This design was run with a modified .lib file in place of the original IHP SG13G2 PDK's. Gate delays, capacitances and power were changed (see the excerpt below), so these are not the results of the original IHP SG13G2. The PDK's .lef, .gds and wire RC files are unchanged.

**src/rtl/musa_pkg.sv**
```systemverilog
// Shared definitions for the MUSA fetch path.
//   - op encodings presented by the control unit on the sequencer's op port
//   - fetch sequencer state enum
//   - default address width
package musa_pkg;

    localparam int MUSA_ADDR_W = 18;

    localparam logic [2:0] FS_NEXT        = 3'd0;
    localparam logic [2:0] FS_JUMP_IMM    = 3'd1;
    localparam logic [2:0] FS_JUMP_REG    = 3'd2;
    localparam logic [2:0] FS_BRANCH_FLAG = 3'd3;
    localparam logic [2:0] FS_CALL        = 3'd4;
    localparam logic [2:0] FS_RETURN      = 3'd5;
    // Suffixed so it does not collide with the FS_HALT state literal below.
    localparam logic [2:0] FS_HALT_OP     = 3'd6;

    typedef enum logic [1:0] {
        FS_RUN   = 2'd0,
        FS_HALT  = 2'd1,
        FS_FAULT = 2'd2
    } fs_state_e;

endpackage

```
**src/rtl/musa_ras.sv**
```systemverilog
// Return-address stack: LIFO of DEPTH entries, W bits wide.
// Ports:
//   clk, rst_n        clock, async active-low reset (clears count only)
//   push, push_data   write push_data above the current top
//   pop               discard the current top
//   top               entry at count-1 (don't-care when empty)
//   count             number of valid entries
//   full, empty       count == DEPTH / count == 0
// Caller guarantees push only when !full, pop only when !empty, never both.
module musa_ras #(
    parameter int DEPTH = 8,
    parameter int W     = 18
) (
    input  logic                         clk,
    input  logic                         rst_n,
    input  logic                         push,
    input  logic                         pop,
    input  logic [W-1:0]                 push_data,
    output logic [W-1:0]                 top,
    output logic [$clog2(DEPTH+1)-1:0]   count,
    output logic                         full,
    output logic                         empty
);
    localparam int CW    = $clog2(DEPTH + 1);
    localparam int IDX_W = $clog2(DEPTH);

    logic [W-1:0]  mem [DEPTH];
    logic [CW-1:0] top_ptr;

    assign top_ptr = count - 1'b1;
    assign top     = mem[top_ptr[IDX_W-1:0]];
    assign full    = (count == CW'(DEPTH));
    assign empty   = (count == '0);

    // Storage is intentionally not reset; only the pointer is.
    always_ff @(posedge clk) begin
        if (push) begin
            mem[count[IDX_W-1:0]] <= push_data;
        end
    end

    always_ff @(posedge clk or negedge rst_n) begin
        if (!rst_n) begin
            count <= '0;
        end else if (push) begin
            count <= count + 1'b1;
        end else if (pop) begin
            count <= count - 1'b1;
        end
    end

endmodule

```
**src/rtl/musa_fetch_sequencer.sv**
```systemverilog
// Next-PC sequencer for the MUSA core: PC register, incrementer, branch
// selector and return-address stack with halt and stack-fault detection.
// Ports:
//   clk, rst_n         clock, async active-low reset
//   advance, op        execute op this cycle (op encodings in musa_pkg)
//   imm_addr           target for JUMP_IMM, BRANCH_FLAG, CALL
//   reg_addr           target for JUMP_REG
//   flag               branch condition for BRANCH_FLAG
//   pc                 registered PC, drives instruction memory address
//   ras_count          valid return-stack entries
//   halted             state is HALT
//   fault_ovf/unf      sticky stack overflow / underflow
//
// state    | meaning
// FS_RUN   | executing ops when advance=1
// FS_HALT  | HALT op executed; terminal until reset
// FS_FAULT | stack overflow/underflow; terminal until reset
module musa_fetch_sequencer
    import musa_pkg::*;
#(
    parameter int              ADDR_W    = MUSA_ADDR_W,
    parameter int              RAS_DEPTH = 8,
    parameter logic [ADDR_W-1:0] RESET_PC = '0
) (
    input  logic                             clk,
    input  logic                             rst_n,
    input  logic                             advance,
    input  logic [2:0]                       op,
    input  logic [ADDR_W-1:0]                imm_addr,
    input  logic [ADDR_W-1:0]                reg_addr,
    input  logic                             flag,
    output logic [ADDR_W-1:0]                pc,
    output logic [$clog2(RAS_DEPTH+1)-1:0]   ras_count,
    output logic                             halted,
    output logic                             fault_ovf,
    output logic                             fault_unf
);
    fs_state_e         state;
    logic [ADDR_W-1:0] pc_inc;
    logic [ADDR_W-1:0] ras_top;
    logic              ras_full;
    logic              ras_empty;
    logic              ras_push;
    logic              ras_pop;
    logic              run_op;

    // Wraps modulo 2^ADDR_W by width; also the pushed return address.
    assign pc_inc = pc + 1'b1;
    assign run_op = (state == FS_RUN) && advance;

    always_comb begin
        ras_push = 1'b0;
        ras_pop  = 1'b0;
        if (run_op) begin
            ras_push = (op == FS_CALL)   && !ras_full;
            ras_pop  = (op == FS_RETURN) && !ras_empty;
        end
    end

    musa_ras #(
        .DEPTH (RAS_DEPTH),
        .W     (ADDR_W)
    ) u_ras (
        .clk       (clk),
        .rst_n     (rst_n),
        .push      (ras_push),
        .pop       (ras_pop),
        .push_data (pc_inc),
        .top       (ras_top),
        .count     (ras_count),
        .full      (ras_full),
        .empty     (ras_empty)
    );

    always_ff @(posedge clk or negedge rst_n) begin
        if (!rst_n) begin
            state     <= FS_RUN;
            pc        <= RESET_PC;
            halted    <= 1'b0;
            fault_ovf <= 1'b0;
            fault_unf <= 1'b0;
        end else if (run_op) begin
            case (op)
                FS_JUMP_IMM:    pc <= imm_addr;
                FS_JUMP_REG:    pc <= reg_addr;
                FS_BRANCH_FLAG: pc <= flag ? imm_addr : pc_inc;
                FS_CALL: begin
                    if (ras_full) begin
                        fault_ovf <= 1'b1;
                        state     <= FS_FAULT;
                    end else begin
                        pc <= imm_addr;
                    end
                end
                FS_RETURN: begin
                    if (ras_empty) begin
                        fault_unf <= 1'b1;
                        state     <= FS_FAULT;
                    end else begin
                        pc <= ras_top;
                    end
                end
                FS_HALT_OP: begin
                    halted <= 1'b1;
                    state  <= FS_HALT;
                end
                // NEXT and the reserved encoding
                default:        pc <= pc_inc;
            endcase
        end
    end

endmodule
```
**config.mk**
```make
export PLATFORM = ihp-sg13g2
export DESIGN_NAME = musa_fetch_sequencer
export DESIGN_NICKNAME = d
export VERILOG_FILES = /design/src/rtl/musa_pkg.sv /design/src/rtl/musa_ras.sv /design/src/rtl/musa_fetch_sequencer.sv
export SDC_FILE = /design/constraint.sdc
export NUM_CORES = 1
export LEC_CHECK = 0
export BUFFER_PORTS_ARGS = -buffer_cell sg13g2_buf_2
export CORE_ASPECT_RATIO = 0.8
export CORE_MARGIN = 35
export CORE_UTILIZATION = 65
export CTS_CLUSTER_DIAMETER = 120
export DETAILED_ROUTE_END_ITERATION = 7
export HOLD_SLACK_MARGIN = 0.12
export LIB_FILES = /design/modified/sg13g2_stdcell_typ_1p20V_25C.lib
export PLACE_DENSITY = 0.88
export SLEW_MARGIN = 20
export SYNTH_ARGS = -nofsm -noshare
export SYNTH_HDL_FRONTEND = slang
export SYNTH_SLANG_ARGS = --single-unit
```
**constraint.sdc**
```tcl
create_clock -name clk -period 2.3 [get_ports clk]
set_input_delay 0.23 -clock clk [delete_from_list [all_inputs] [get_ports clk]]
set_output_delay 0.23 -clock clk [all_outputs]
set_load 0.01 [all_outputs]
```
**ihp-sg13g2_excerpts/config.mk**
```make
# Some lines of ihp-sg13g2/config.mk
# The design's config.mk overrides what is set with ?=.
export DONT_USE_CELLS += \
sg13g2_lgcp_1 \
sg13g2_sighold \
sg13g2_slgcp_1 \
sg13g2_dfrbp_2
export CORE_MARGIN ?= 17.5
export PLACE_DENSITY ?= 0.65
export MIN_ROUTING_LAYER    ?= Metal2
export MAX_ROUTING_LAYER    ?= Metal5
```
**ihp-sg13g2_excerpts/tech.lef**
```lef
# Some lines of ihp-sg13g2/lef/sg13g2_tech.lef
LAYER Metal1
  TYPE ROUTING ;
  DIRECTION HORIZONTAL ;
  PITCH 0.42 ;
  WIDTH 0.16 ;
END Metal1
LAYER Metal2
  TYPE ROUTING ;
  DIRECTION VERTICAL ;
  PITCH 0.48 ;
  WIDTH 0.20 ;
END Metal2
LAYER Metal3
  TYPE ROUTING ;
  DIRECTION HORIZONTAL ;
  PITCH 0.42 ;
  WIDTH 0.20 ;
END Metal3
LAYER Metal4
  TYPE ROUTING ;
  DIRECTION VERTICAL ;
  PITCH 0.48 ;
  WIDTH 0.20 ;
END Metal4
LAYER Metal5
  TYPE ROUTING ;
  DIRECTION HORIZONTAL ;
  PITCH 0.42 ;
  WIDTH 0.20 ;
END Metal5
# Some lines of ihp-sg13g2/lef/sg13g2_stdcell.lef
SITE CoreSite
  CLASS CORE ;
  SIZE 0.48 BY 3.78 ;
END CoreSite
```
**ihp-sg13g2_excerpts/setRC.tcl**
```tcl
# Some lines of ihp-sg13g2/setRC.tcl
# Resistance in kohm and capacitance in pF, per um of wire. Final timing uses extracted values instead.
set_layer_rc -layer Metal2 -resistance 2.53519E-03 -capacitance 1.69121E-04
set_layer_rc -layer Metal3 -resistance 1.54329E-03 -capacitance 1.82832E-04
set_layer_rc -layer Metal4 -resistance 6.31424E-04 -capacitance 1.66454E-04
set_layer_rc -layer Metal5 -resistance 6.84051E-04 -capacitance 8.57431E-05
set_wire_rc -signal -resistance 2.07259E-03 -capacitance 1.73072E-04
set_wire_rc -clock -resistance 2.48603E-03 -capacitance 1.44812E-04
```
**ihp-sg13g2_excerpts/modified/cells.lib**
```liberty
/* modified .lib: these are not the original PDK's values */
/* Excerpt of the modified library that the flow read. It holds, for a selection of cell families,
   the type with the most instances after synthesis of the first run. Some cells of the worst setup
   path after synthesis of the first run are included. Some of that path's arcs have their delay
   table, with only the index points near the path's slews and loads. Of an arc's conditions, only
   those that set its delay on the path are kept. Further tables are examples, with their first few
   index points only. Everything else is left out. */
/* /design/modified/sg13g2_stdcell_typ_1p20V_25C.lib (modified) */
library (sg13g2_stdcell_typ_1p20V_25C) {
  delay_model : table_lookup;
  capacitive_load_unit (1,pf);
  leakage_power_unit : "1pW";
  time_unit : "1ns";
  voltage_unit : "1V";
  nom_voltage : 1.2;
  power_lut_template (POWER_7x7ds1) {
    variable_1 : input_transition_time;
    variable_2 : total_output_net_capacitance;
  }
  lu_table_template (TIMING_DELAY_7x7ds1) {
    variable_1 : input_net_transition;
    variable_2 : total_output_net_capacitance;
  }
  power_lut_template (passive_POWER_7x1ds1) {
    variable_1 : input_transition_time;
  }
  cell (sg13g2_a21oi_1) {
    area : 9.072;
    cell_leakage_power : 208.348;
    pin (Y) {
      direction : "output";
      function : "!((A1*A2)+B1)";
      timing () {
        related_pin : "A1";
        timing_sense : negative_unate;
        timing_type : combinational;
        cell_rise (TIMING_DELAY_7x7ds1) {
          index_1 ("0.0186, 0.0966, 0.174");
          index_2 ("0.001, 0.0234");
          values ( \
            "0.0548849, 0.209083", \
            "0.0849979, 0.24706", \
            "0.101482, 0.278989" \
          );
        }
      }
    }
    pin (A1) {
      direction : "input";
      capacitance : 0.00268239;
    }
    pin (A2) {
      direction : "input";
      capacitance : 0.00271405;
    }
    pin (B1) {
      direction : "input";
      capacitance : 0.00256168;
    }
  }
  cell (sg13g2_and2_1) {
    area : 9.072;
    cell_leakage_power : 261.459;
    pin (X) {
      direction : "output";
      function : "(A*B)";
    }
    pin (A) {
      direction : "input";
      capacitance : 0.00325448;
    }
    pin (B) {
      direction : "input";
      capacitance : 0.00324623;
    }
  }
  cell (sg13g2_and2_2) {
    area : 10.8864;
    pin (X) {
      direction : "output";
      function : "(A*B)";
      timing () {
        related_pin : "B";
        timing_sense : positive_unate;
        timing_type : combinational;
        cell_rise (TIMING_DELAY_7x7ds1) {
          index_1 ("0.0966, 0.174, 0.3294");
          index_2 ("0.001, 0.0468");
          values ( \
            "0.149982, 0.24816", \
            "0.18076, 0.281131", \
            "0.227034, 0.332019" \
          );
        }
      }
    }
    pin (A) {
      direction : "input";
      capacitance : 0.00324946;
    }
    pin (B) {
      direction : "input";
      capacitance : 0.00326812;
    }
  }
  cell (sg13g2_buf_2) {
    area : 9.072;
    cell_leakage_power : 243.27;
    pin (X) {
      direction : "output";
      function : "A";
    }
    pin (A) {
      direction : "input";
      capacitance : 0.00277642;
    }
  }
  cell (sg13g2_buf_8) {
    area : 23.5872;
    pin (X) {
      direction : "output";
      function : "A";
      timing () {
        related_pin : "A";
        timing_sense : positive_unate;
        timing_type : combinational;
        cell_fall (TIMING_DELAY_7x7ds1) {
          index_1 ("0.0186, 0.0966");
          index_2 ("0.001, 0.1872, 0.312");
          values ( \
            "0.0775402, 0.158158, 0.202091", \
            "0.123244, 0.20535, 0.249357" \
          );
        }
      }
    }
    pin (A) {
      direction : "input";
      capacitance : 0.00907973;
    }
  }
  cell (sg13g2_dfrbpq_1) {
    area : 48.9888;
    cell_leakage_power : 740.248;
    pin (Q) {
      direction : "output";
      function : "IQ";
      timing () {
        related_pin : "CLK";
        timing_sense : non_unate;
        timing_type : rising_edge;
        cell_rise (TIMING_DELAY_7x7ds1) {
          index_1 ("0.0186, 0.0966");
          index_2 ("0.001, 0.0234, 0.039");
          values ( \
            "0.142244, 0.201616, 0.241034", \
            "0.176434, 0.236329, 0.275852" \
          );
        }
      }
    }
    pin (CLK) {
      direction : "input";
      capacitance : 0.00371137;
      internal_power () {
        rise_power (passive_POWER_7x1ds1) {
          index_1 ("0.0186, 0.0966, 0.174");
          values ( \
            "0.00872697, 0.0084218, 0.00844265" \
          );
        }
      }
    }
    pin (D) {
      direction : "input";
      capacitance : 0.00190229;
    }
    pin (RESET_B) {
      direction : "input";
      capacitance : 0.00681612;
    }
    ff (IQ,IQN) {
      clear : "RESET_B'";
      clocked_on : "CLK";
      next_state : "D";
    }
  }
  cell (sg13g2_inv_1) {
    area : 5.4432;
    cell_leakage_power : 129.787;
    pin (Y) {
      direction : "output";
      function : "!(A)";
      timing () {
        related_pin : "A";
        timing_sense : negative_unate;
        timing_type : combinational;
        cell_rise (TIMING_DELAY_7x7ds1) {
          index_1 ("0.0186, 0.0966");
          index_2 ("0.001, 0.0234, 0.039");
          values ( \
            "0.0222099, 0.0916887, 0.138388", \
            "0.0430201, 0.137569, 0.186129" \
          );
        }
      }
    }
    pin (A) {
      direction : "input";
      capacitance : 0.00372769;
    }
  }
  cell (sg13g2_mux4_1) {
    area : 38.1024;
    cell_leakage_power : 850.904;
    pin (X) {
      direction : "output";
      function : "(A0*(!S0*!S1))+(A1*(S0*!S1))+(A2*(!S0*S1))+(A3*(S0*S1))";
      timing () {
        related_pin : "A0";
        timing_sense : positive_unate;
        timing_type : combinational;
        cell_rise (TIMING_DELAY_7x7ds1) {
          index_1 ("0.0186, 0.0966");
          index_2 ("0.001, 0.0234, 0.039");
          values ( \
            "0.10037, 0.158538, 0.191364", \
            "0.124426, 0.182692, 0.21553" \
          );
        }
      }
      internal_power () {
        related_pin : "S1";
        rise_power (POWER_7x7ds1) {
          index_1 ("0.0186, 0.0966, 0.174");
          index_2 ("0.001, 0.0234, 0.039");
          values ( \
            "0.00974178, 0.0101337, 0.0101936", \
            "0.0101261, 0.0106009, 0.0106321", \
            "0.0104824, 0.0108415, 0.0109358" \
          );
        }
      }
    }
    pin (A0) {
      direction : "input";
      capacitance : 0.00319976;
    }
    pin (A1) {
      direction : "input";
      capacitance : 0.0031737;
    }
    pin (A2) {
      direction : "input";
      capacitance : 0.00319821;
    }
    pin (A3) {
      direction : "input";
      capacitance : 0.00326923;
    }
    pin (S0) {
      direction : "input";
      capacitance : 0.0094861;
    }
    pin (S1) {
      direction : "input";
      capacitance : 0.00577076;
    }
  }
  cell (sg13g2_nand2_1) {
    area : 7.2576;
    cell_leakage_power : 131.618;
    pin (Y) {
      direction : "output";
      function : "!(A*B)";
    }
    pin (A) {
      direction : "input";
      capacitance : 0.00279935;
    }
    pin (B) {
      direction : "input";
      capacitance : 0.00288878;
    }
  }
  cell (sg13g2_nand2_2) {
    area : 10.8864;
    pin (Y) {
      direction : "output";
      function : "!(A*B)";
      timing () {
        related_pin : "B";
        timing_sense : negative_unate;
        timing_type : combinational;
        cell_fall (TIMING_DELAY_7x7ds1) {
          index_1 ("0.0186, 0.0966, 0.174");
          index_2 ("0.001, 0.0468");
          values ( \
            "0.0342106, 0.135849", \
            "0.0585026, 0.173556", \
            "0.0721408, 0.205737" \
          );
        }
      }
    }
    pin (A) {
      direction : "input";
      capacitance : 0.00542387;
    }
    pin (B) {
      direction : "input";
      capacitance : 0.00554174;
    }
  }
  cell (sg13g2_nor2_1) {
    area : 7.2576;
    cell_leakage_power : 156.725;
    pin (Y) {
      direction : "output";
      function : "!(A+B)";
    }
    pin (A) {
      direction : "input";
      capacitance : 0.00395288;
    }
    pin (B) {
      direction : "input";
      capacitance : 0.00379478;
    }
  }
  cell (sg13g2_nor4_2) {
    area : 21.7728;
    pin (Y) {
      direction : "output";
      function : "!(A+B+C+D)";
      timing () {
        related_pin : "A";
        timing_sense : negative_unate;
        timing_type : combinational;
        cell_rise (TIMING_DELAY_7x7ds1) {
          index_1 ("0.0186, 0.0966");
          index_2 ("0.001, 0.0468");
          values ( \
            "0.084515, 0.293447", \
            "0.103862, 0.313211" \
          );
        }
      }
    }
    pin (A) {
      direction : "input";
      capacitance : 0.00748654;
    }
    pin (B) {
      direction : "input";
      capacitance : 0.00743231;
    }
    pin (C) {
      direction : "input";
      capacitance : 0.00737368;
    }
    pin (D) {
      direction : "input";
      capacitance : 0.00719416;
    }
  }
  cell (sg13g2_o21ai_1) {
    area : 9.072;
    cell_leakage_power : 167.165;
    pin (Y) {
      direction : "output";
      function : "!((A1+A2)*B1)";
      timing () {
        related_pin : "A1";
        timing_sense : negative_unate;
        timing_type : combinational;
        cell_rise (TIMING_DELAY_7x7ds1) {
          index_1 ("0.0186, 0.0966");
          index_2 ("0.001, 0.0234");
          values ( \
            "0.0648363, 0.216918", \
            "0.0924879, 0.248351" \
          );
        }
      }
      internal_power () {
        related_pin : "B1";
        rise_power (POWER_7x7ds1) {
          index_1 ("0.0186, 0.0966");
          index_2 ("0.001, 0.0234");
          values ( \
            "0.00188149, 0.00245205", \
            "0.0017111, 0.00218983" \
          );
        }
      }
    }
    pin (A1) {
      direction : "input";
      capacitance : 0.00387728;
    }
    pin (A2) {
      direction : "input";
      capacitance : 0.00384169;
    }
    pin (B1) {
      direction : "input";
      capacitance : 0.00369107;
    }
  }
  cell (sg13g2_or2_1) {
    area : 9.072;
    cell_leakage_power : 122.938;
    pin (X) {
      direction : "output";
      function : "(A+B)";
      timing () {
        related_pin : "A";
        timing_sense : positive_unate;
        timing_type : combinational;
        cell_rise (TIMING_DELAY_7x7ds1) {
          index_1 ("0.0186, 0.0966, 0.174");
          index_2 ("0.001, 0.0234");
          values ( \
            "0.0569304, 0.123564", \
            "0.0944657, 0.161628", \
            "0.118672, 0.186713" \
          );
        }
      }
    }
    pin (A) {
      direction : "input";
      capacitance : 0.00239469;
    }
    pin (B) {
      direction : "input";
      capacitance : 0.00222821;
    }
  }
  cell (sg13g2_tiehi) {
    area : 7.2576;
    cell_leakage_power : 112.068;
    pin (L_HI) {
      direction : "output";
      function : "1";
    }
  }
  cell (sg13g2_xnor2_1) {
    area : 14.5152;
    cell_leakage_power : 218.139;
    pin (Y) {
      direction : "output";
      function : "!(A^B)";
      timing () {
        related_pin : "B";
        timing_sense : positive_unate;
        timing_type : combinational;
        when : "A";
        cell_fall (TIMING_DELAY_7x7ds1) {
          index_1 ("0.0186, 0.0966");
          index_2 ("0.001, 0.0234");
          values ( \
            "0.0525161, 0.119129", \
            "0.0758893, 0.144263" \
          );
        }
      }
    }
    pin (A) {
      direction : "input";
      capacitance : 0.00522826;
    }
    pin (B) {
      direction : "input";
      capacitance : 0.00473213;
    }
  }
}
```
# results with the modified .lib
### The excerpt's cells in the synthesized netlist of the first run

Cells by type:

| cell type | count | total area (µm²) |
|---|---|---|
| dfrbpq_1 | 171 | 8377.1 |
| nand2_1 | 112 | 812.9 |
| o21ai_1 | 108 | 979.8 |
| nor2_1 | 86 | 624.2 |
| a21oi_1 | 85 | 771.1 |
| buf_2 | 42 | 381.0 |
| mux4_1 | 31 | 1181.2 |
| buf_8 | 17 | 401.0 |
| xnor2_1 | 16 | 232.2 |
| and2_1 | 15 | 136.1 |
| inv_1 | 13 | 70.8 |
| or2_1 | 6 | 54.4 |
| nor4_2 | 2 | 43.5 |
| and2_2 | 1 | 10.9 |
| nand2_2 | 1 | 10.9 |
| tiehi | 1 | 7.3 |
| other types (20) | 181 | 2136.4 |
| total | 888 | 16230.6 |

### Slew, load and delay along the worst setup path after synthesis of the first run

OpenSTA, ideal clock, no wires.

| start of the path | value |
|---|---|
| path kind | flip-flop to flip-flop |
| launch clock arrival | 0.0000 ns |

Arc by arc:

| cell type | timing arc | edges | input transition (ns) | output load (pF) | cell delay (ns) |
|---|---|---|---|---|---|
| dfrbpq_1 | CLK to Q | rise to rise | 0.0000 | 0.0284 | 0.2059 |
| buf_16 | A to X | rise to rise | 0.1120 | 0.0365 | 0.1299 |
| nand4_1 | A to Y | rise to fall | 0.0336 | 0.0038 | 0.0861 |
| buf_4 | A to X | fall to fall | 0.0873 | 0.0347 | 0.1465 |
| nor4_2 | A to Y | fall to rise | 0.0525 | 0.0151 | 0.1572 |
| and2_2 | B to X | rise to rise | 0.1549 | 0.0092 | 0.1911 |
| buf_8 | A to X | rise to rise | 0.0510 | 0.0202 | 0.0973 |
| nand2_2 | B to Y | rise to fall | 0.0308 | 0.0071 | 0.0519 |
| xnor2_1 | B to Y | fall to fall | 0.0372 | 0.0089 | 0.0818 |
| buf_8 | A to X | fall to fall | 0.0540 | 0.0362 | 0.1136 |
| o21ai_1 | A1 to Y | fall to rise | 0.0371 | 0.0019 | 0.0774 |

| end of the path | value |
|---|---|
| arrival | 1.3388 ns |
| data required time | 2.1819 ns |
| path slack | 0.8431 ns |

# results with the modified .lib
==> results by group, run 1 <==
Synth
  • Multiplexer share of the synthesized area: 9.066%
  • Number of warnings issued by yosys: 1
  • Simple-gate share of the synthesized area: 15.00%
  • Portion of synthesized cell area occupied by the leading cell type: 51.61%
  • Largest family of logic cells by synthesized area: simple AND/OR/NAND/NOR gates
  • Gate count after technology mapping: 888
  • Leading cell type by number of instances after synthesis: sg13g2_dfrbpq_1
  • Yosys top cell by area: sg13g2_dfrbpq_1
  • #FFs+latches synth: 171
  • Xor and xnor area share after synthesis: under 10%
  • Commonest cells in the synthesized netlist: 171 x sg13g2_dfrbpq_1, 112 x sg13g2_nand2_1, 108 x sg13g2_o21ai_1
  • Main flop type after synthesis: sg13g2_dfrbpq_1
  • Post-synth cell types: 36
  • Cell types with the largest area share after synthesis: sg13g2_dfrbpq_1 52%, sg13g2_mux4_1 7.3%, sg13g2_o21ai_1 6.0%, sg13g2_nand2_1 5.0%, sg13g2_a21oi_1 4.8%
  • Portion of the post-synthesis area used by sequential elements: 51.61%
  • Complex-gate fraction of the synthesized area: between 10 and 15%
  • Mean instance size in the synthesized netlist: 18.28 sq um
  • Summed instance area of the synthesized netlist: 0.01623 sq mm

STA
  • Slew at the pin with the worst max-slew slack: around 0.48 ns
  • RSZ-0062 raised after global routing: no
  • Shortest period the worst path allows: 2.228 ns
  • Count of pins over their slew limit: 0
  • Relative slew margins: 80.85%
  • Part of the cycle the worst path needs: 96.89%
  • Setup violators final: 0
  • Final number of hold-violating endpoints: 0
  • Fmax: 448.8 MHz
  • Final critical-path setup slack: 0.07162 ns
  • Worst-case clock skew: 0.01481 ns
  • Number of max-fanout violations in the final report: 1
  • Total Negative Setup Slacks: 0 ns
  • Final worst hold slack: 0.1577 ns

Worst setup path
  • R2R Setup Slk: 0.07 ns
  • Reg2reg path depth: 8
  • CP max-delay cell: sg13g2_dlygate4sd3_1
  • Worst path top cell family by delay: buffers and inverters
  • Arrival @ worst endpoint: 2.61 ns
  • Worst R2R End: pc[2]$_DFFE_PN0P_
  • Crit path from: u_ras.count[0]$_DFFE_PN0P_
  • Worst setup path endpoint: pc[2]$_DFFE_PN0P_
  • CP bufs+invs: 3
  • Required time of the critical path: 2.68 ns
  • Category of the most critical setup path: reg -> reg
  • Crit path largest cell delay: 0.52 ns
  • Nature of the critical path endpoint: register
  • Logic depth of the worst path, buffers included: 8
  • Peak fanout along the critical path: 8
  • Chain of cells forming the critical path: buf_1 > o21ai_1 > nand2b_1 > buf_1 > mux2_1 > a221oi_1 > dlygate4sd3_1 > o21ai_1
  • Startpoint type of the worst setup path: register
  • Startpoint of the worst register-to-register path: u_ras.count[0]$_DFFE_PN0P_

Routing
  • Average via count per standard cell: 6.858
  • First-pass detailed-route iteration total: 5
  • Number of routed nets with antenna violations: 0
  • WL per Instance: 33.28 um
  • DRT iter0 DRCs: slightly below 700
  • Metal3 wire len: 17440 um
  • Number of remaining DRC errors: 0
  • Max Used Layer: Metal5
  • Final routed wirelength across all metal layers: 39570 um
  • Metal2 Wirelength: 18250 um
  • Routed wire length on Metal4: 3764 um
  • Via count: 8154

Placed design
  • Worst setup timing slack at the placement stage: about 0.41 ns
  • Port Buf Inserts: 67
  • Final HPWL DP: approximately 26000 um
  • Gpl congestion: roughly 0.56

Clock tree
  • H-tree lvl count: 5
  • # clock sinks: 171
  • Max clock buf depth: 3
  • CTS clk-pin slew, worst paths: approximately 0.04 ns
  • Source-to-sink clock delay at the later pin of the worst-skew pair: 0.50 ns
  • Clock tree root buffer cell: sg13g2_buf_8
  • CTS tree: done
  • Number of buffers created by CTS: 49

Layout
  • Fraction of the core area covered by cells at the end of the flow: 81.41%
  • P&R area growth vs syn: 20.23%
  • Antenna fix cells: 0
  • Layout cell share with drive strength beyond 1: 12.53%
  • Nets: 1223

Die
  • Initial standard-cell utilization of the core: 67.71%
  • TAP cells: 0
  • Die Area: around 0.052 sq mm
  • DIE WIDTH: around 250 um
  • Die extent in y: 211.3 um
  • Top-level I/O count: 68
  • Area of the core: 0.02397 sq mm
  • Number of placement rows: 36

Global route
  • Total routing resource utilization after global routing: under 10%
  • Via count of the first global-routing pass: 7890
  • Overall overflow remaining after global route: 0
  • Global-route wire length before repair: approximately 60000 um
  • Pin count of the biggest net entering global routing: 17
  • Antenna violations before repair: 0

Power
  • Static leakage power: 757.7 nW
  • IR drop worst, VDD: around 0.008 V
  • Power Density: 599.3 mW/mm^2

Hold path
  • Hold WC Path Type: in -> reg

Flow run
  • Max_cap viols: 0

Outcome
  • Result of the run: complete, but fails checks
  • Violations in the final reports: fanout limit
## power by group
group | internal (mW) | switching [mW]
sequential | 4.16 | 0.517
clock | 2.59 | 1.17
combinational | 1.63 | 1.63
## worst min-delay path, cell delays in order
cell and delay, ns:
sg13g2_buf_2 0.08, sg13g2_a221oi_1 0.10, sg13g2_a21oi_1 0.09, sg13g2_a21o_1 0.09
## final cells by class
cell class | count | area (sq um)
Sequential cell | 171 | 8377
Multi-Input combinational cell | 610 | 6617
Fill cell | 761 | 4456
Timing Repair Buffer | 191 | 1742
Clock buffer | 60 | 1664
Tie cell | 144 | 1045
Inverter | 13 | 70.76
## registers in the layout, indices dropped and copies added, names as in the netlist
| name | count |
|---|---|
| u_ras.count | 4 |
| fault_ovf | 1 |
| fault_unf | 1 |
| u_ras.mem | 144 |
| state | 2 |
| halted | 1 |
| pc | 18 |
## timing repair
item | in CTS | in global routing
setup endpoints to repair | 0 | 2
endpoints found under the hold margin | 24 | 0
gates resized for setup | 0 | 2
setup buffers | 0 | 2
hold buffers | 23 | 0
## layout by cell type (no fill, tap or decap), drive strengths merged
| cell | Yosys | routed |
|---|---|---|
| buf | 93 | 228 |
| dfrbpq | 171 | 171 |
| tiehi | 1 | 144 |
| nand2 | 113 | 113 |
| o21ai | 108 | 108 |
| a21oi | 89 | 89 |
| nor2 | 87 | 87 |
| mux4 | 31 | 31 |
| a22oi | 26 | 26 |
| dlygate4sd3 | 0 | 23 |
| nand3 | 18 | 18 |
| xnor2 | 16 | 16 |
| mux2 | 16 | 16 |
| and2 | 16 | 16 |
| nor2b | 15 | 15 |
| inv | 13 | 13 |
| a221oi | 13 | 13 |
| a21o | 12 | 12 |
| nor3 | 10 | 10 |
| nand2b | 8 | 8 |
| nand4 | 6 | 6 |
| and4 | 6 | 6 |
| or2 | 6 | 6 |
| nand3b | 5 | 5 |
| nor4 | 5 | 5 |
| xor2 | 3 | 3 |
| and3 | 1 | 1 |
## how the worst min path moves through the flow
stage / from / end / depth (start not counted)
global placement: u_ras.mem[5][0]$_DFFE_PP_ / u_ras.mem[5][0]$_DFFE_PP_ / 2
detailed placement: halted$_DFFE_PN0P_ / halted$_DFFE_PN0P_ / 1
CTS: imm_addr[14] / pc[14]$_DFFE_PN0P_ / 4
floorplan: u_ras.mem[7][15]$_DFFE_PP_ / u_ras.mem[7][15]$_DFFE_PP_ / 2
global route: imm_addr[14] / pc[14]$_DFFE_PN0P_ / 4
finish: imm_addr[14] / pc[14]$_DFFE_PN0P_ / 4
## cells by family after synthesis
logic type,Yosys count
compound gates,248
flops,171
mux,47
xor+xnor,19
other cells,1
simple gates,296
buf+inv,106
## metal layers
layer   global-route usage (%)  vias up
Metal1                       -     3720
Metal3                   15.47      588
Metal5                       0        -
Metal2                   23.64     3828
Metal4                   1.031       18
## stage by stage
step           total power [mW]  cell area [sq um]  instances
6_report                  11.70              19520       1189
2_1_floorplan             7.003              17270       1031
4_1_cts                   11.55              19500       1187
3_3_place_gp              7.575              17460       1104
3_5_place_dp              7.686              17460       1104
5_1_grt                   12.04              19520       1189
No activity file was read; power rests on OpenSTA's default activity.
==> run 2: changes to the inputs <==
Settings changed: PLACE_DENSITY 0.88 to 0.95.
# results with the modified .lib
==> run 2 against run 1 <==
The flow still finishes with violations (fanout limit). Setup slack improved by 0.019 ns. Maximum frequency rose by 0.84%. Die area did not move. Global-route usage rose by 2.4 points. Routed wire length rose by 26%. First-iteration DRC count rose by 100%. Critical path type is now in -> reg. Critical endpoint is now pc[16]$_DFFE_PN0P_. Largest power group unchanged. Highest routed layer unchanged.
==> results by group, run 2 (synthesis gave the netlist of run 1 again) <==
Routing
  • Number of remaining DRC errors: 0
  • Final routed wirelength across all metal layers: 50000 um
  • First-pass detailed-route iteration total: 5
  • Metal3 wire len: 19770 um
  • Number of routed nets with antenna violations: 0
  • WL per Instance: 42.41 um
  • Routed wire length on Metal4: approximately 9600 um
  • DRT iter0 DRCs: 1361
  • Via count: 9330
  • Average via count per standard cell: 7.913
  • Metal2 Wirelength: 20030 um

Worst setup path
  • Category of the most critical setup path: in -> reg
  • Crit path largest cell delay: 0.46 ns
  • Worst R2R End: u_ras.mem[1][16]$_DFFE_PP_
  • Nature of the critical path endpoint: register
  • Startpoint type of the worst setup path: primary input
  • Required time of the critical path: 2.66 ns
  • Chain of cells forming the critical path: dlygate4sd3_1 > buf_2 > buf_1 > buf_1 > buf_1 > and2_1 > a22oi_1 > o21ai_1 > a221oi_1 > o21ai_1
  • Cell type with the highest occurrence count on the critical path: sg13g2_buf_1
  • CP bufs+invs: 5
  • R2R Setup Slk: about 0.21 ns
  • Arrival @ worst endpoint: 2.57 ns
  • Reg2reg path depth: 6
  • Startpoint of the worst register-to-register path: pc[0]$_DFFE_PN0P_
  • CP max-delay cell: sg13g2_dlygate4sd3_1
  • Peak fanout along the critical path: 8
  • Worst path top cell family by delay: buffers and inverters

Layout
  • Nets: around 1200
  • Area of all placed cells without fillers: ~0.019 sq mm
  • Post-route non-filler standard cell count: ~1200
  • Filler cell count in the final layout: 660
  • P&R area growth vs syn: 19.20%
  • Top library cells by usage in the layout, fill and taps aside: 171 x sg13g2_dfrbpq_1, 144 x sg13g2_tiehi, 112 x sg13g2_nand2_1
  • Layout cell share with drive strength beyond 1: 12.30%
  • Number of flip-flops under the largest register name: 144
  • Most common cell after layout, fill and taps aside: sg13g2_dfrbpq_1
  • Antenna fix cells: 0

Placed design
  • Placed standard-cell area: ~0.017 sq mm
  • Gpl congestion: 0.5704
  • Final HPWL DP: ~27000 um
  • Count of placed standard cells including taps: 1105
  • Port Buf Inserts: 67

Clock tree
  • H-tree lvl count: 5
  • Resize count post-CTS: 0
  • Number of buffers created by CTS: between 40 and 50
  • CTS tree: done
  • CTS clk-pin slew, worst paths: roughly 0.04 ns
  • Source-to-sink clock delay at the later pin of the worst-skew pair: approximately 0.50 ns
  • # clock sinks: about 170
  • Clock tree root buffer cell: sg13g2_buf_8
  • Max clock buf depth: 3

STA
  • Slew at the pin with the worst max-slew slack: 0.5325 ns
  • RSZ-0062 raised after global routing: no
  • Count of pins over their slew limit: 0
  • Relative slew margins: 78.76%
  • Worst-case clock skew: ~0.013 ns
  • Setup violators final: 0
  • Shortest period the worst path allows: 2.210 ns
  • Number of max-fanout violations in the final report: 1
  • Fmax: between 400 and 500 MHz
  • Total Negative Setup Slacks: 0 ns
  • Final number of hold-violating endpoints: 0
  • Part of the cycle the worst path needs: 96.08%

Hold path
  • Hold WC Path Type: in -> reg
  • Origin of the worst min-delay path: imm_addr[10]
  • Hold Path Cell Cnt: 4
  • End point of the worst hold path: pc[10]$_DFFE_PN0P_

Power
  • IR drop worst, VDD: around 0.0083 V
  • Static leakage power: just over 800 nW
  • Overall Power: 12.05 mW
  • Power Density: approximately 620 mW/mm^2

Global route
  • Pin count of the biggest net entering global routing: 17
  • Antenna violations before repair: 0
  • Overall overflow remaining after global route: 0
  • Via count of the first global-routing pass: 8852
  • Global-route wire length before repair: 72140 um
  • Total routing resource utilization after global routing: between 10 and 15%

Die
  • Die Area: roughly 0.052 sq mm
  • TAP cells: 0
  • DIE WIDTH: 246.7 um
  • Die extent in y: 211.3 um
  • Initial standard-cell utilization of the core: 67.71%
  • Number of placement rows: 36
  • Area of the core: 0.02397 sq mm
  • Top-level I/O count: 68

Outcome
  • Violations in the final reports: fanout limit
  • Result of the run: complete, but fails checks

Flow run
  • Max_cap viols: 0
-- run 2: cell types whose count changed in the layout (fill, tap and decap cells not counted), sizes merged --
cell / delta
buf: -1
dlygate4sd3: -9
-- run 2: tightest hold or removal path: stages --
cell and delay, ns:
sg13g2_buf_2 0.08, sg13g2_a221oi_1 0.09, sg13g2_a21oi_1 0.09, sg13g2_a21o_1 0.09
-- run 2: worst max-delay path by stage --
stage | to | slack, ns | depth (start not counted) | from
floorplan | u_ras.mem[4][14]$_DFFE_PP_ | 0.84 | 10 | pc[0]$_DFFE_PN0P_
global placement | pc[16]$_DFFE_PN0P_ | 0.50 | 9 | op[0]
detailed placement | u_ras.mem[5][1]$_DFFE_PP_ | 0.40 | 9 | op[1]
CTS | ras_count[0] | 0.28 | 4 | u_ras.count[0]$_DFFE_PN0P_
global route | u_ras.mem[3][9]$_DFFE_PP_ | 0.07 | 10 | op[0]
finish | pc[16]$_DFFE_PN0P_ | 0.09 | 10 | op[0]
-- run 2: area by class of cell --
class / count / area [sq um] / area share (%)
sequential: 171 / 8377 / 43.30
multi-input combinational: 610 / 6615 / 34.19
inverter: 13 / 70.76 / 0.3657
tie: 144 / 1045 / 5.401
clock buffer: 60 / 1664 / 8.599
timing repair buffer: 181 / 1577 / 8.149
-- run 2: layer usage --
metal | vias up | share of wire, % | GRT usage [%]
Metal1 | 3708 | - | -
Metal2 | 4323 | 40 | 28.68
Metal3 | 1205 | 40 | 17.42
Metal4 | 94 | 19 | 4.261
Metal5 | - | 1.2 | 0.06588
-- run 2: metrics by stage --
stage / hold WS [ns] / util [%] / setup slack [ns]
after floorplan: 0.2480 / - / 0.8431
after global placement: 0.2574 / 72.82 / 0.5026
after detailed placement: 0.2624 / 72.82 / 0.4004
after CTS: 0.1237 / 80.71 / 0.2775
after global routing: 0.1461 / 80.71 / 0.06544
final: 0.1453 / 80.71 / 0.09018
-- run 2: report_power, final --
group          internal (mW)  total (mW)  switching, mW
registers               4.17        4.77          0.604
clock network           2.59        3.83           1.24
logic                   1.61        3.45           1.84
-- run 2: repair_timing --
action | CTS | global route
setup buffers | 0 | 0
endpoints found under the hold margin | 17 | 0
hold buffers | 14 | 0
